$ cat config.mk
export PLATFORM = ihp-sg13g2
export DESIGN_NAME = seg_scan_ctrl_flat
export DESIGN_NICKNAME = d
export VERILOG_FILES = /design/src/rtl/seg_scan_if.sv /design/src/rtl/seg_scan_ctrl.sv /design/src/flat_wrapper.sv
export SDC_FILE = /design/constraint.sdc
export NUM_CORES = 1
export LEC_CHECK = 0
export ABC_CLOCK_PERIOD_IN_PS = 2300
export BUFFER_PORTS_ARGS = -buffer_cell sg13g2_buf_2
export CAP_MARGIN = 25
export CORE_ASPECT_RATIO = 2
export CORE_UTILIZATION = 60
export CTS_BUF_LIST = sg13g2_buf_4
export DETAILED_ROUTE_END_ITERATION = 16
export HOLD_SLACK_MARGIN = 0.1
export PLACE_DENSITY = 0.79
export SYNTH_ARGS = -nofsm -noshare
export SYNTH_HDL_FRONTEND = slang
export SYNTH_SLANG_ARGS = --single-unit
$ cat constraint.sdc
create_clock -name CLK -period 2.3 [get_ports CLK]
set_input_delay 0.46 -clock CLK [delete_from_list [all_inputs] [get_ports CLK]]
set_output_delay 0.46 -clock CLK [all_outputs]
set_load 0.01 [all_outputs]
$ cat src/rtl/seg_scan_if.sv
// Bundle between the core-facing load port and the display pins of the
// segment scan scheduler.
//   value       : 32-bit word to show, nibble i on digit i
//   value_valid : load strobe for value
//   SEG         : cathodes {g,f,e,d,c,b,a}, active-low
//   AN          : anodes, active-low, one-hot-low while a digit is driven
//   digit_idx   : digit currently scheduled
//   frame_done  : one-cycle pulse after digit 7 finishes driving
//   pending     : a captured value waits for the next frame boundary
// master = value producer / pin observer, slave = the scheduler.
interface seg_scan_if;
  logic [31:0] value;
  logic        value_valid;
  logic [6:0]  SEG;
  logic [7:0]  AN;
  logic [2:0]  digit_idx;
  logic        frame_done;
  logic        pending;

  modport master (
    output value, value_valid,
    input  SEG, AN, digit_idx, frame_done, pending
  );

  modport slave (
    input  value, value_valid,
    output SEG, AN, digit_idx, frame_done, pending
  );
endinterface

$ cat src/rtl/seg_scan_ctrl.sv
// Time-multiplexed scan scheduler for an 8-digit, common-cathode-bus
// 7-segment display. Shows a 32-bit word as 8 hex digits, blanks all anodes
// between digits to avoid ghosting, and only swaps in a new word at frame
// boundaries so one frame never mixes two values.
//
// Ports:
//   CLK  : board clock
//   RST  : synchronous reset, active-low
//   bus  : seg_scan_if.slave (value/value_valid in, SEG/AN/digit_idx/
//          frame_done/pending out; all outputs registered)
//
// Parameters:
//   DIGIT_TICKS : cycles each digit is driven (>=1)
//   BLANK_TICKS : cycles all anodes are off before each digit (>=1)
//   CNT_W       : tick counter width, holds max(DIGIT_TICKS,BLANK_TICKS)-1
//
// Build option: define LEADING_ZERO_BLANK_EN to blank leading zero digits
// (digit 0 is always shown).
module seg_scan_ctrl #(
  parameter int DIGIT_TICKS = 100000,
  parameter int BLANK_TICKS = 1000,
  parameter int CNT_W       = 17
) (
  input  logic       CLK,
  input  logic       RST,
  seg_scan_if.slave  bus
);

  localparam logic [CNT_W-1:0] DIGIT_LAST = CNT_W'(DIGIT_TICKS - 1);
  localparam logic [CNT_W-1:0] BLANK_LAST = CNT_W'(BLANK_TICKS - 1);

  typedef enum logic {ST_BLANK, ST_DRIVE} state_t;

  state_t           state_q, state_d;
  logic [CNT_W-1:0] cnt_q, cnt_d;
  logic [2:0]       idx_q, idx_d;
  logic [31:0]      shadow_q, shadow_d;
  logic [31:0]      pend_val_q, pend_val_d;
  logic             pend_q, pend_d;
  logic             boundary;
  logic [7:0]       an_q, an_d;
  logic [6:0]       seg_q, seg_d;
  logic             fdone_q;
  logic [3:0]       nibble;

  function automatic logic [6:0] seg_decode(input logic [3:0] n);
    logic [6:0] s;
    case (n)
      4'h0: s = 7'h40;
      4'h1: s = 7'h79;
      4'h2: s = 7'h24;
      4'h3: s = 7'h30;
      4'h4: s = 7'h19;
      4'h5: s = 7'h12;
      4'h6: s = 7'h02;
      4'h7: s = 7'h78;
      4'h8: s = 7'h00;
      4'h9: s = 7'h10;
      4'hA: s = 7'h08;
      4'hB: s = 7'h03;
      4'hC: s = 7'h46;
      4'hD: s = 7'h21;
      4'hE: s = 7'h06;
      default: s = 7'h0E;
    endcase
    return s;
  endfunction

`ifdef LEADING_ZERO_BLANK_EN
  // True when digit i and every higher digit are zero; digit 0 never blanks.
  function automatic logic lz_blank(input logic [31:0] s, input logic [2:0] i);
    return (i != 3'd0) && ((s >> {i, 2'b00}) == 32'd0);
  endfunction
`endif

  always_comb begin
    state_d    = state_q;
    cnt_d      = cnt_q + 1'b1;
    idx_d      = idx_q;
    shadow_d   = shadow_q;
    pend_val_d = pend_val_q;
    pend_d     = pend_q;
    boundary   = 1'b0;
    an_d       = 8'hFF;
    seg_d      = 7'h7F;
    nibble     = 4'h0;

    case (state_q)
      ST_BLANK: begin
        if (cnt_q == BLANK_LAST) begin
          state_d = ST_DRIVE;
          cnt_d   = '0;
        end
      end
      default: begin
        if (cnt_q == DIGIT_LAST) begin
          state_d  = ST_BLANK;
          cnt_d    = '0;
          idx_d    = idx_q + 3'd1;
          boundary = (idx_q == 3'd7);
        end
      end
    endcase

    // A strobe on the boundary cycle bypasses the pending register so the
    // word is shown from digit 0 of the frame that starts next.
    if (boundary) begin
      if (bus.value_valid) begin
        shadow_d = bus.value;
        pend_d   = 1'b0;
      end else if (pend_q) begin
        shadow_d = pend_val_q;
        pend_d   = 1'b0;
      end
    end else if (bus.value_valid) begin
      pend_val_d = bus.value;
      pend_d     = 1'b1;
    end

    // Outputs are computed from next-state values and registered, so the
    // anode and its segments always change on the same edge.
    nibble = shadow_d[{idx_d, 2'b00} +: 4];
    if (state_d == ST_DRIVE) begin
      an_d  = ~(8'b1 << idx_d);
      seg_d = seg_decode(nibble);
`ifdef LEADING_ZERO_BLANK_EN
      if (lz_blank(shadow_d, idx_d)) seg_d = 7'h7F;
`endif
    end
  end

  always_ff @(posedge CLK) begin
    if (!RST) begin
      state_q    <= ST_BLANK;
      cnt_q      <= '0;
      idx_q      <= 3'd0;
      shadow_q   <= 32'd0;
      pend_val_q <= 32'd0;
      pend_q     <= 1'b0;
      an_q       <= 8'hFF;
      seg_q      <= 7'h7F;
      fdone_q    <= 1'b0;
    end else begin
      state_q    <= state_d;
      cnt_q      <= cnt_d;
      idx_q      <= idx_d;
      shadow_q   <= shadow_d;
      pend_val_q <= pend_val_d;
      pend_q     <= pend_d;
      an_q       <= an_d;
      seg_q      <= seg_d;
      fdone_q    <= boundary;
    end
  end

  assign bus.SEG        = seg_q;
  assign bus.AN         = an_q;
  assign bus.digit_idx  = idx_q;
  assign bus.frame_done = fdone_q;
  assign bus.pending    = pend_q;

endmodule
$ cat src/flat_wrapper.sv
// flat-port wrapper written by rule: the top's interface ports become plain ports
module seg_scan_ctrl_flat 
#(
  parameter int DIGIT_TICKS = 100000,
  parameter int BLANK_TICKS = 1000,
  parameter int CNT_W       = 17
)
  (CLK, RST, bus_value, bus_value_valid, bus_SEG, bus_AN, bus_digit_idx, bus_frame_done, bus_pending);
  seg_scan_if bus_i ();
  input  logic CLK;
  input  logic RST;
  input wire logic [$bits(bus_i.value)-1:0] bus_value;
  input wire logic [$bits(bus_i.value_valid)-1:0] bus_value_valid;
  output wire logic [$bits(bus_i.SEG)-1:0] bus_SEG;
  output wire logic [$bits(bus_i.AN)-1:0] bus_AN;
  output wire logic [$bits(bus_i.digit_idx)-1:0] bus_digit_idx;
  output wire logic [$bits(bus_i.frame_done)-1:0] bus_frame_done;
  output wire logic [$bits(bus_i.pending)-1:0] bus_pending;
  assign bus_i.value = bus_value;
  assign bus_i.value_valid = bus_value_valid;
  assign bus_SEG = bus_i.SEG;
  assign bus_AN = bus_i.AN;
  assign bus_digit_idx = bus_i.digit_idx;
  assign bus_frame_done = bus_i.frame_done;
  assign bus_pending = bus_i.pending;
  seg_scan_ctrl #(.DIGIT_TICKS(DIGIT_TICKS), .BLANK_TICKS(BLANK_TICKS), .CNT_W(CNT_W)) u_core (.CLK(CLK), .RST(RST), .bus(bus_i));
endmodule
# After elaboration in Yosys (flattened, before gate mapping)
# Memory sizes are Yosys's and may differ from the RTL's. A register that Yosys moved wholly into a read port is not among the register bits.
# Cells that the tools add are included.
# totals
romBits	112
regBits	95
latchBits	0
output_inout_bits	20
mem_bits_rw	0
memories	1
in_bits	35
# classes
div_mod_pow	0
n_shift	2
n_reduce_logical	4
multipliers	0
bitwise	3
order_cmp	0
addsub	2
muxes	13
eq_ne	3
# mem_list
name	depth	width	rd	rd_ports_with_merged_regs	wr	line	text
(no name shown)	16	7	1	1	0	seg_scan_ctrl.sv:48	case (n)
# op_table
operator	count
$mux W32	3
$mux W17	3
$shiftx A32 B6 Y4	1
$add A17 B1 Y17 const B	1
$eq A17 B10 Y1 const B	1
$eq A17 B17 Y1 const B	1
$not A8 Y8	1
$shl A1 B3 Y8 const A	1
$mux W3	2
$mux W1	5
$reduce_and A2 Y1	2
$add A3 B1 Y3 const B	1
$eq A3 B3 Y1 const B	1
$not A1 Y1	2
$reduce_or A2 Y1	1
$logic_not A1 Y1	1

# Logic depth before layout (Yosys ltp)
# Gate-level depths: netlist of run 1.
# depth
word_depth	5
ltp_mapped	18
depth_no_buf	11

# Worst setup path before layout of run 1
# Ideal clock, no wire load.
# synth_timing
kind	register to register
startpoint	register u_core.idx_q[2], in the netlist u_core.bus.digit_idx[2]
endpoint	register u_core.seg_q[1], in the netlist u_core.bus.SEG[1]
n_path_buf	4
required_time_ns	2.179
setup_time_ns	0.121
arrival_time_ns	1.934
synth_period_minus_slack_ns	2.055
slack_ns	0.245
path_stages_with_launch	16
cell_sequence	dfrbpq_1 -> buf_8 -> and4_1 -> buf_2 -> nand3_1 -> nor3_2 -> buf_2 -> nand3_1 -> and3_1 -> a221oi_1 -> a221oi_1 -> nor3_2 -> or2_1 -> buf_8 -> mux2_1 -> or3_1
# synth_via
elab_chain_len	5
word_cells_on_any_way	8
# synth_rtl
element	line	text
start: declaration	seg_scan_ctrl.sv:36	logic [2:0] idx_q, idx_d;
start signal: assignment	seg_scan_ctrl.sv:146	idx_q <= idx_d;
parallel branches: the longest is 4 deep, another holds $add A3 B1 Y3	--	
$shiftx A32 B6 Y4 *	seg_scan_ctrl.sv:122	nibble = shadow_d[{idx_d, 2'b00} +: 4];
end: declaration	seg_scan_ctrl.sv:42	logic [6:0] seg_q, seg_d;
# Mark *: on every way between the ends.
# A chain may end at the register's enable or synchronous reset.

# Worst setup path in the final report of run 1
# layout_timing
startpoint	register u_core.cnt_q[2]
endpoint	register u_core.seg_q[3], in the netlist u_core.bus.SEG[3]
# layout_via
elab_chain_len	5
word_cells_on_any_way	13
# layout_rtl
element	line	text
start: declaration	seg_scan_ctrl.sv:35	logic [CNT_W-1:0] cnt_q, cnt_d;
start signal: assignment	seg_scan_ctrl.sv:145	cnt_q <= cnt_d;
$eq A17 B17 Y1 or $eq A17 B10 Y1 (tied branches)	seg_scan_ctrl.sv:96, seg_scan_ctrl.sv:90	
$mux W1 (on tied branches)	seg_scan_ctrl.sv:96, seg_scan_ctrl.sv:90	
$mux W1	seg_scan_ctrl.sv:88	case (state_q)
$mux W32 or $reduce_and A2 Y1 (tied branches)	--	
$shiftx A32 B6 Y4 or $logic_not A1 Y1 (tied branches)	--	
# Parallel ways exist; a longest one is shown, timed or not.

==> flow_metrics.py, run 1 <==
metrics = {
    "global_route": {
        "antenna_found_initial": 0,
        "grt_overflow_total": 0,
        "grt_pass1_vias": 5993,
        "grt_max_degree": 17,
        "grt_first_pass_wirelength_microns": 39700,
        "gr-usage-all-layers": 0.119,
    },
    "power_and_ir_drop": {
        "power_frac_comb": 0.047,
        "p_per_area_mw_per_mm2": 244,
        "power_leakage_nw": 359,
        "pwr-share-seq": 0.742,
        "power.switching_mw": 0.514,
        "p_int_mw": 2.73,
        "ir_drop_mv": 4.97,
        "sw_frac_of_total": 0.159,
        "clockPowerShare": 0.210,
    },
    "critical_path": {
        "cp-end-kind": "flip-flop",
        "reg2reg_from": "u_core.cnt_q[2]$_SDFF_PN0_",
        "criticalPathCategory": "reg -> reg",
        "worstSetupStartpointType": "flip-flop",
        "reg2reg_depth": 15,
        "crit_end": "u_core.bus.SEG[3]$_SDFF_PN1_",
        "cp.arrival_ns": 2.46,
        "worst-path-max-fanout": 6,
        "critical_path_required_ns": 2.48,
        "rr_endpoint": "u_core.bus.SEG[3]$_SDFF_PN1_",
        "startpoint": "u_core.cnt_q[2]$_SDFF_PN0_",
        "rrSetupSlack_ns": 0.01,
    },
    "detailed_routing": {
        "drt_iter0_drc": 481,
        "wl_metal4_microns": 3220,
        "wl_per_cell_microns": 26.5,
        "drt_wl_total_microns": 26100,
        "ant_nets": 0,
        "wl_metal3_microns": 9340,
        "avgViaCountPerCell": 6.58,
        "vias": 6484,
        "post-route-drc-count": 0,
        "drt-metal2-wl_microns": 13500,
        "drtPass1Iterations": 4,
    },
    "hold_path": {
        "hp-class": "reg -> reg",
    },
    "floorplan": {
        "core_sq_mm": 0.0180,
        "io_pins": 55,
        "die_h_microns": 226,
        "dieWidth_microns": 130,
        "dieArea_sq_mm": 0.0294,
        "fp-row-count": 50,
        "num_tap_cells": 0,
        "initial_utilization": 0.608,
    },
    "final_layout": {
        "layout_commonest_cell": "buf_1",
        "final_cell_mix": "buf_1, tiehi, dfrbpq_1",
        "area_delta_synth_final_pct": 21.9,
        "nets": 1012,
        "drive_gt1_frac": 0.147,
        "finalNonFillerCells": 985,
        "antenna_cells": 0,
    },
    "sta": {
        "skew_ns": 0.0105,
        "max_freq_mhz": 437,
        "fin_crit_ns": 2.29,
        "worst_pin_slew_ns": 0.278,
        "relSlewSlack": 0.889,
        "layout_worst_path_cycle_share": 0.994,
        "hold_violations": 0,
        "setup_violations": 0,
        "rsz0062_at_grt": "yes",
        "worst_slack_ns": 0.0141,
        "slew_viol_final": 0,
        "tns_ns": 0,
        "drv_fanout": 1,
        "hold_slack_ns": 0.303,
    },
    "clock_tree": {
        "cts_tree": "built",
        "cts_root_buf": "buf_4",
        "cts_buffers": 17,
        "clockBufferDepth": 2,
        "cts.clk_slew.worst_paths_ns": 0.05,
        "insertion_delay_ns": 0.30,
        "htree_levels": 4,
        "cts_sinks": 102,
    },
    "placed_design": {
        "place_ws_ns": -0.0124,
        "gp_congestion": 0.564,
        "dp_cells": 932,
        "hpwlAfterDp_microns": 20600,
        "port_buffers": 54,
    },
    "logic_synthesis": {
        "yosysUniqueCellTypes": 36,
        "yosys_warnings": 1,
        "seq_area_frac_synth": 0.458,
        "syn_area_per_cell_sq_um": 15.5,
        "ys.flop_type": "dfrbpq_1",
        "ys_seq_elements": 102,
        "syn_inst": 704,
        "syn_area_sq_mm": 0.0109,
    },
    "outcome": {
        "violations": "max-fanout violations",
        "status": "finished, violations left",
    },
    "run": {
        "drv_cap": 0,
    },
}
-- metal layers --
metal / vias to the layer above / global-route usage / share of wire
Metal1: 3060 / - / -
Metal2: 2948 / 0.343 / 0.52
Metal3: 459 / 0.146 / 0.36
Metal4: 17 / 0.0180 / 0.12
Metal5: - / 0 / 0.0023
-- final cells by class --
cell class / instances / area, sq um
tie cells: 102 / 740
clock inverters: 10 / 54.4
multi-input cells: 513 / 5180
inverters: 20 / 109
repair buffers: 221 / 1970
clock buffers: 17 / 247
flip-flops and latches: 102 / 5010
fillers: 819 / 4660
-- critical path, stage by stage, from the launching register on --
cell and delay (ns):
dfrbpq_1 0.22, nand4_1 0.18, buf_1 0.12, nor4_2 0.14, and3_2 0.22, buf_4 0.14
a22oi_1 0.11, a221oi_1 0.17, buf_2 0.13, nor4_2 0.05, or4_1 0.26, buf_2 0.11
nor2_1 0.09, buf_1 0.09, nand3b_1 0.08, nand4_1 0.06
-- metrics by stage --
step                      power (mW)  instance area [sq um]  utilization
final                           3.24                  13300        0.741
after global routing            3.33                  13300        0.741
after CTS                       3.25                  12900        0.716
after detailed placement        2.58                  12500        0.698
after global placement          2.58                  12500        0.698
after floorplan                 2.51                  11600            -
-- state kept, by name, indices dropped and copies added (netlist names) --
signal                 count
u_core.shadow_q           32
u_core.bus.AN              8
u_core.pend_val_q         32
u_core.bus.frame_done      1
u_core.bus.pending         1
u_core.cnt_q              17
u_core.bus.SEG             7
u_core.bus.digit_idx       3
u_core.state_q             1
-- cells by family after synthesis --
family / Yosys count / share of synthesized area
multiplexers: 4 / 0.00665
AO/OA/AOI/OAI: 162 / 0.154
AND/OR/NAND/NOR: 326 / 0.278
flip-flops: 102 / 0.458
other: 1 / 0.000665
buffers and inverters: 88 / 0.0753
XOR/XNOR: 21 / 0.0279
-- worst min-delay path by stage --
stage / start / end / depth (start not counted)
4_1_cts: u_core.pend_val_q[31]$_SDFFE_PN0P_ / u_core.pend_val_q[31]$_SDFFE_PN0P_ / 2
5_1_grt: bus_value[17] / u_core.pend_val_q[17]$_SDFFE_PN0P_ / 3
3_3_place_gp: u_core.pend_val_q[19]$_SDFFE_PN0P_ / u_core.pend_val_q[19]$_SDFFE_PN0P_ / 2
6_report: u_core.cnt_q[0]$_SDFF_PN0_ / u_core.cnt_q[0]$_SDFF_PN0_ / 1
3_5_place_dp: u_core.pend_val_q[31]$_SDFFE_PN0P_ / u_core.pend_val_q[31]$_SDFFE_PN0P_ / 2
2_1_floorplan: u_core.pend_val_q[21]$_SDFFE_PN0P_ / u_core.pend_val_q[21]$_SDFFE_PN0P_ / 2
-- synth_stat cells, types with 9 or more instances --
cell type	count	area (sq um)
nor4_1	14	152
nand3_1	56	508
xnor2_1	12	174
nor3_1	15	136
nor2_1	49	356
nand4_1	22	240
buf_4	9	131
buf_2	10	90.7
nand2_1	80	581
dfrbpq_1	102	5000
a221oi_1	18	261
inv_1	20	109
buf_1	42	305
and4_1	16	232
a22oi_1	55	597
xor2_1	9	131
a21oi_1	66	599
nor2b_1	17	154
o21ai_1	19	172
and2_1	20	181
-- power groups by stage --
stage,Combinational (mW),Sequential [mW],Clock (mW)
finish,0.154,2.40,0.681
global route,0.171,2.40,0.755
CTS,0.147,2.40,0.699
detailed placement,0.146,2.44,0
floorplan,0.0835,2.43,0
global placement,0.142,2.43,0
-- timing repair --
item,CTS,global route
pin swaps,1,42
hold buffers,0,0
resized for setup,2,51
setup endpoints to repair,6,7
setup buffers,1,25
(Power assumes the default switching activity.)
==> inputs of run 2 (changes only) <==
Settings changed: CORE_UTILIZATION 60 to 51, PLACE_DENSITY 0.79 to 0.68.
==> run 2 against run 1 <==
  * The flow still finishes with violations (max-fanout violations)
  * Critical path depth down 1
  * Non-clock buffer count up 34
  * Routed wire length up 1.7%
  * Final cell count up 3.5%
  * Register-to-register slack about the same
  * Combinational power up 5%
  * Die area up 14%
  * First-iteration DRC count up 23%
  * Critical path type unchanged
  * Critical endpoint is now u_core.bus.SEG[0]$_SDFF_PN1_
  * Largest power group unchanged
==> flow_metrics.py, run 2 (synthesis results as in run 1) <==
metrics = {
    "placed_design": {
        "port_buffers": 54,
        "dp_cells": 935,
        "gp_congestion": 0.502,
        "hpwlAfterDp_microns": 21000,
        "place_ws_ns": -0.146,
    },
    "outcome": {
        "status": "finished, violations left",
        "violations": "max-fanout violations",
    },
    "critical_path": {
        "startpoint": "u_core.cnt_q[8]$_SDFF_PN0_",
        "rr_endpoint": "u_core.bus.SEG[0]$_SDFF_PN1_",
        "reg2reg_from": "u_core.cnt_q[8]$_SDFF_PN0_",
        "worst-path-max-fanout": 5,
        "reg2reg_depth": 14,
        "cp-end-kind": "flip-flop",
        "worstSetupStartpointType": "flip-flop",
        "crit_end": "u_core.bus.SEG[0]$_SDFF_PN1_",
        "cp.arrival_ns": 2.46,
        "rrSetupSlack_ns": 0.02,
        "critical_path_required_ns": 2.48,
        "criticalPathCategory": "reg -> reg",
    },
    "final_layout": {
        "final_cell_mix": "buf_1, tiehi, dfrbpq_1",
        "nets": 1046,
        "post-route-util": 0.648,
        "area_delta_synth_final_pct": 24.5,
        "reg_top3": "u_core.pend_val_q: 32 flops, u_core.shadow_q: 32 flops, u_core.cnt_q: 17 flops",
        "layout_commonest_cell": "buf_1",
        "finalNonFillerCells": 1019,
        "drive_gt1_frac": 0.157,
        "antenna_cells": 0,
    },
    "sta": {
        "max_freq_mhz": 439,
        "worst_pin_slew_ns": 0.274,
        "fin_crit_ns": 2.28,
        "layout_worst_path_cycle_share": 0.991,
        "rsz0062_at_grt": "yes",
        "drv_fanout": 1,
        "worst_slack_ns": 0.0211,
        "hold_violations": 0,
        "setup_violations": 0,
        "relSlewSlack": 0.891,
        "tns_ns": 0,
        "skew_ns": 0.00914,
        "slew_viol_final": 0,
    },
    "global_route": {
        "grt_overflow_total": 0,
        "gr-usage-all-layers": 0.108,
        "grt_first_pass_wirelength_microns": 40600,
        "grt_max_degree": 17,
        "grt_pass1_vias": 6041,
        "antenna_found_initial": 0,
    },
    "detailed_routing": {
        "ant_nets": 0,
        "drt_wl_total_microns": 26500,
        "vias": 6501,
        "drt_iter0_drc": 594,
        "post-route-drc-count": 0,
        "avgViaCountPerCell": 6.38,
        "drtPass1Iterations": 5,
        "wl_per_cell_microns": 26.0,
    },
    "clock_tree": {
        "htree_levels": 4,
        "cts.clk_slew.worst_paths_ns": 0.05,
        "cts_tree": "built",
        "clockBufferDepth": 2,
        "insertion_delay_ns": 0.30,
        "cts_buffers": 17,
        "cts_root_buf": "buf_4",
        "cts_sinks": 102,
    },
    "power_and_ir_drop": {
        "ir_drop_mv": 4.15,
        "p_per_area_mw_per_mm2": 240,
        "finalPower_mw": 3.25,
        "power_leakage_nw": 518,
    },
    "floorplan": {
        "io_pins": 55,
        "initial_utilization": 0.521,
        "dieWidth_microns": 138,
        "die_h_microns": 242,
        "fp-row-count": 54,
        "core_sq_mm": 0.0210,
        "num_tap_cells": 0,
        "dieArea_sq_mm": 0.0335,
    },
    "hold_path": {
        "hp-class": "reg -> reg",
    },
    "run": {
        "drv_cap": 0,
    },
}
run 2: power by group:
part / total (mW) / internal [mW] / switching [mW]
combinational: 0.161 / 0.0574 / 0.104
clock: 0.691 / 0.284 / 0.407
sequential: 2.40 / 2.39 / 0.0118
run 2: per-layer routing:
| layer | vias to the layer above | wire length (microns) | global-route usage |
|---|---|---|---|
| Metal1 | 3126 | - | - |
| Metal4 | 2 | 3140 | 0.00462 |
| Metal3 | 425 | 9380 | 0.131 |
| Metal5 | - | 0 | 0 |
| Metal2 | 2948 | 14000 | 0.324 |
run 2: layout make-up:
| type | instances | area [sq um] |
|---|---|---|
| clock buffers | 17 | 247 |
| clock inverters | 10 | 54.4 |
| fillers | 1122 | 7380 |
| inverters | 20 | 109 |
| multi-input cells | 513 | 5180 |
| flip-flops and latches | 102 | 5020 |
| tie cells | 102 | 740 |
| repair buffers | 255 | 2240 |
run 2: critical path, cell delays in order, from the launching register on:
cell and delay (ns):
dfrbpq_2 0.21, nand2b_1 0.13, nor4_2 0.20, buf_1 0.11
buf_1 0.10, and4_1 0.20, xnor2_1 0.19, buf_2 0.17
a21oi_1 0.05, a221oi_1 0.17, or4_1 0.18, and2_2 0.16
nand2b_2 0.06, o21ai_1 0.12, a21o_1 0.10
run 2: metrics by stage:
| stage | hold slack (ns) | cell area [sq um] |
|---|---|---|
| 2_1_floorplan | 0.276 | 11600 |
| 3_3_place_gp | 0.285 | 12600 |
| 3_5_place_dp | 0.289 | 12600 |
| 4_1_cts | 0.304 | 13000 |
| 5_1_grt | 0.299 | 13600 |
| 6_report | 0.303 | 13600 |
run 2: timing repair:
action / 4_1_cts / 5_1_grt
pin swaps: 6 / 45
gates resized for setup: 4 / 61
setup endpoints to repair: 6 / 8
hold buffers: 0 / 0
setup buffers: 25 / 35
endpoints found under the hold margin: 0 / 0
run 2: worst min path at each step:
stage / slack, ns / end / start / cells after the start
global placement: 0.28 / u_core.pend_val_q[19]$_SDFFE_PN0P_ / u_core.pend_val_q[19]$_SDFFE_PN0P_ / 2
CTS: 0.30 / u_core.pend_val_q[19]$_SDFFE_PN0P_ / u_core.pend_val_q[19]$_SDFFE_PN0P_ / 2
floorplan: 0.28 / u_core.pend_val_q[21]$_SDFFE_PN0P_ / u_core.pend_val_q[21]$_SDFFE_PN0P_ / 2
global route: 0.30 / u_core.shadow_q[21]$_SDFF_PN0_ / bus_value[21] / 3
finish: 0.30 / u_core.pend_val_q[12]$_SDFFE_PN0P_ / u_core.pend_val_q[12]$_SDFFE_PN0P_ / 2
detailed placement: 0.29 / u_core.pend_val_q[19]$_SDFFE_PN0P_ / u_core.pend_val_q[19]$_SDFFE_PN0P_ / 2
==> inputs of run 3 (changes only) <==
Settings changed: CELL_PAD_IN_SITES_DETAIL_PLACEMENT set to 1, CELL_PAD_IN_SITES_GLOBAL_PLACEMENT set to 2, CORE_UTILIZATION 51 to 41, PLACE_DENSITY 0.68 to 0.81.
==> run 3 against run 2 <==
  * The run ends with max-fanout violations, negative setup slack unresolved
  * Largest cell class unchanged
  * Setup slack lost 0.084 ns
  * Critical path type unchanged
  * Global-route usage shrank 0.90 points
  * First-iteration DRC count shrank 46%
==> flow_metrics.py, run 3 (synthesis results as in run 1) <==
metrics = {
    "floorplan": {
        "io_pins": 55,
        "initial_utilization": 0.420,
        "dieArea_sq_mm": 0.0400,
        "core_sq_mm": 0.0260,
        "die_h_microns": 266,
        "num_tap_cells": 0,
        "fp-row-count": 60,
        "dieWidth_microns": 150,
    },
    "sta": {
        "drv_fanout": 1,
        "tns_ns": -0.121,
        "layout_worst_path_cycle_share": 1.03,
        "fin_crit_ns": 2.36,
        "slew_viol_final": 0,
        "rsz0062_at_grt": "yes",
        "worst_slack_ns": -0.0634,
        "max_freq_mhz": 423,
        "worst_pin_slew_ns": 0.316,
        "setup_violations": 3,
        "skew_ns": 0.0110,
        "relSlewSlack": 0.874,
        "hold_violations": 0,
    },
    "detailed_routing": {
        "wl_metal4_microns": 2420,
        "drt_iter0_drc": 318,
        "drtPass1Iterations": 5,
        "routed.top_layer": "Metal5",
        "drt-metal2-wl_microns": 16500,
        "wl_metal3_microns": 10900,
        "avgViaCountPerCell": 6.38,
        "wl_per_cell_microns": 29.8,
        "drt_wl_total_microns": 29800,
        "vias": 6383,
        "ant_nets": 0,
        "post-route-drc-count": 0,
    },
    "power_and_ir_drop": {
        "power_leakage_nw": 742,
        "clockPowerShare": 0.217,
        "pwr-share-seq": 0.737,
        "finalPower_mw": 3.26,
        "power.switching_mw": 0.536,
        "p_per_area_mw_per_mm2": 243,
        "power_frac_comb": 0.046,
        "sw_frac_of_total": 0.164,
        "ir_drop_mv": 6.23,
        "p_int_mw": 2.72,
    },
    "clock_tree": {
        "cts_tree": "built",
        "insertion_delay_ns": 0.31,
        "cts_buffers": 17,
        "cts.clk_slew.worst_paths_ns": 0.06,
        "cts_root_buf": "buf_4",
        "cts_sinks": 102,
        "clockBufferDepth": 2,
        "htree_levels": 4,
    },
    "final_layout": {
        "layout_commonest_cell": "buf_1",
        "post-route-util": 0.515,
        "area_delta_synth_final_pct": 22.8,
        "nets": 1028,
        "antenna_cells": 0,
        "drive_gt1_frac": 0.148,
        "reg_top3": "u_core.pend_val_q: 32 flops, u_core.shadow_q: 32 flops, u_core.cnt_q: 17 flops",
        "final_cell_mix": "buf_1, tiehi, dfrbpq_1",
        "finalNonFillerCells": 1001,
    },
    "global_route": {
        "antenna_found_initial": 0,
        "grt_max_degree": 17,
        "grt_overflow_total": 0,
        "grt_first_pass_wirelength_microns": 44400,
        "gr-usage-all-layers": 0.0994,
        "grt_pass1_vias": 6237,
    },
    "run": {
        "drv_cap": 0,
    },
    "outcome": {
        "violations": "max-fanout violations, negative setup slack",
        "status": "finished, violations left",
    },
    "placed_design": {
        "hpwlAfterDp_microns": 23100,
        "gp_congestion": 0.498,
        "port_buffers": 54,
        "dp_cells": 910,
    },
    "critical_path": {
        "cp.arrival_ns": 2.54,
        "crit_slowest_cell": "or4_1",
        "cp-end-kind": "flip-flop",
        "critical_path_required_ns": 2.48,
        "worst-path-max-fanout": 7,
        "worstSetupStartpointType": "flip-flop",
        "cp_common_cell": "buf_1",
        "cp_cell_sequence": "nand3_1, or4_1, buf_2, nor2_2, buf_4, buf_2, a22oi_1, buf_1, buf_1, buf_1, buf_1, buf_1, buf_1, buf_1, buf_1, buf_1, buf_1, buf_1, buf_1, buf_1, a21oi_1",
        "criticalPathCategory": "reg -> reg",
        "max_stage_delay_ns": 0.26,
    },
    "hold_path": {
        "hp-class": "reg -> reg",
    },
}
## run 3: changes by cell type in the layout (fill, tap and decap cells not counted), sizes merged
cell and delta:
buf -18
## run 3: worst paths after layout
kind,end,start,slack (ns),depth (start not counted)
worst min register to register,u_core.pend_val_q[1]$_SDFFE_PN0P_,u_core.pend_val_q[1]$_SDFFE_PN0P_,0.30,2
worst max register to register,u_core.shadow_q[27]$_SDFF_PN0_,u_core.cnt_q[16]$_SDFF_PN0_,-0.06,21
worst min-delay path,u_core.pend_val_q[1]$_SDFFE_PN0P_,u_core.pend_val_q[1]$_SDFFE_PN0P_,0.30,2
worst max-delay path,u_core.shadow_q[27]$_SDFF_PN0_,u_core.cnt_q[16]$_SDFF_PN0_,-0.06,21
## run 3: what timing repair did
action | in CTS | in global routing
setup endpoints to repair | 7 | 7
hold buffers | 0 | 0
pin swaps | 8 | 28
setup buffers | 11 | 56
gates resized for setup | 15 | 36
## run 3: layer usage
metal,global-route usage,vias to the layer above
Metal1,-,3091
Metal2,0.270,3011
Metal3,0.128,278
Metal4,0.0146,3
Metal5,0,-
## run 3: through the flow
step	instance area [sq um]	setup WS (ns)	hold slack [ns]
floorplan	11600	0.245	0.276
global placement	12400	-0.214	0.285
detailed placement	12400	-0.319	0.290
CTS	12800	0.00170	0.305
global route	13400	-0.194	0.299
finish	13400	-0.0634	0.301
## run 3: power groups by stage
stage          clock, mW  sequential, mW  combinational [mW]
2_1_floorplan          0            2.43              0.0835
3_3_place_gp           0            2.43               0.145
3_5_place_dp           0            2.44               0.148
4_1_cts            0.734            2.40               0.149
5_1_grt            0.803            2.40               0.172
6_report           0.705            2.40               0.151
## run 3: layout make-up
class | instances | area (sq um)
fillers | 1886 | 12600
clock buffers | 17 | 247
repair buffers | 237 | 2060
flip-flops and latches | 102 | 5000
multi-input cells | 513 | 5200
inverters | 20 | 109
clock inverters | 10 | 54.4
tie cells | 102 | 740
## run 3: critical path: cells and delay by family, from the launching register on
family | cells | cell delay [ns]
buf+inv | 16 | 1.30
flops | 1 | 0.23
simple gates | 3 | 0.54
compound gates | 2 | 0.17
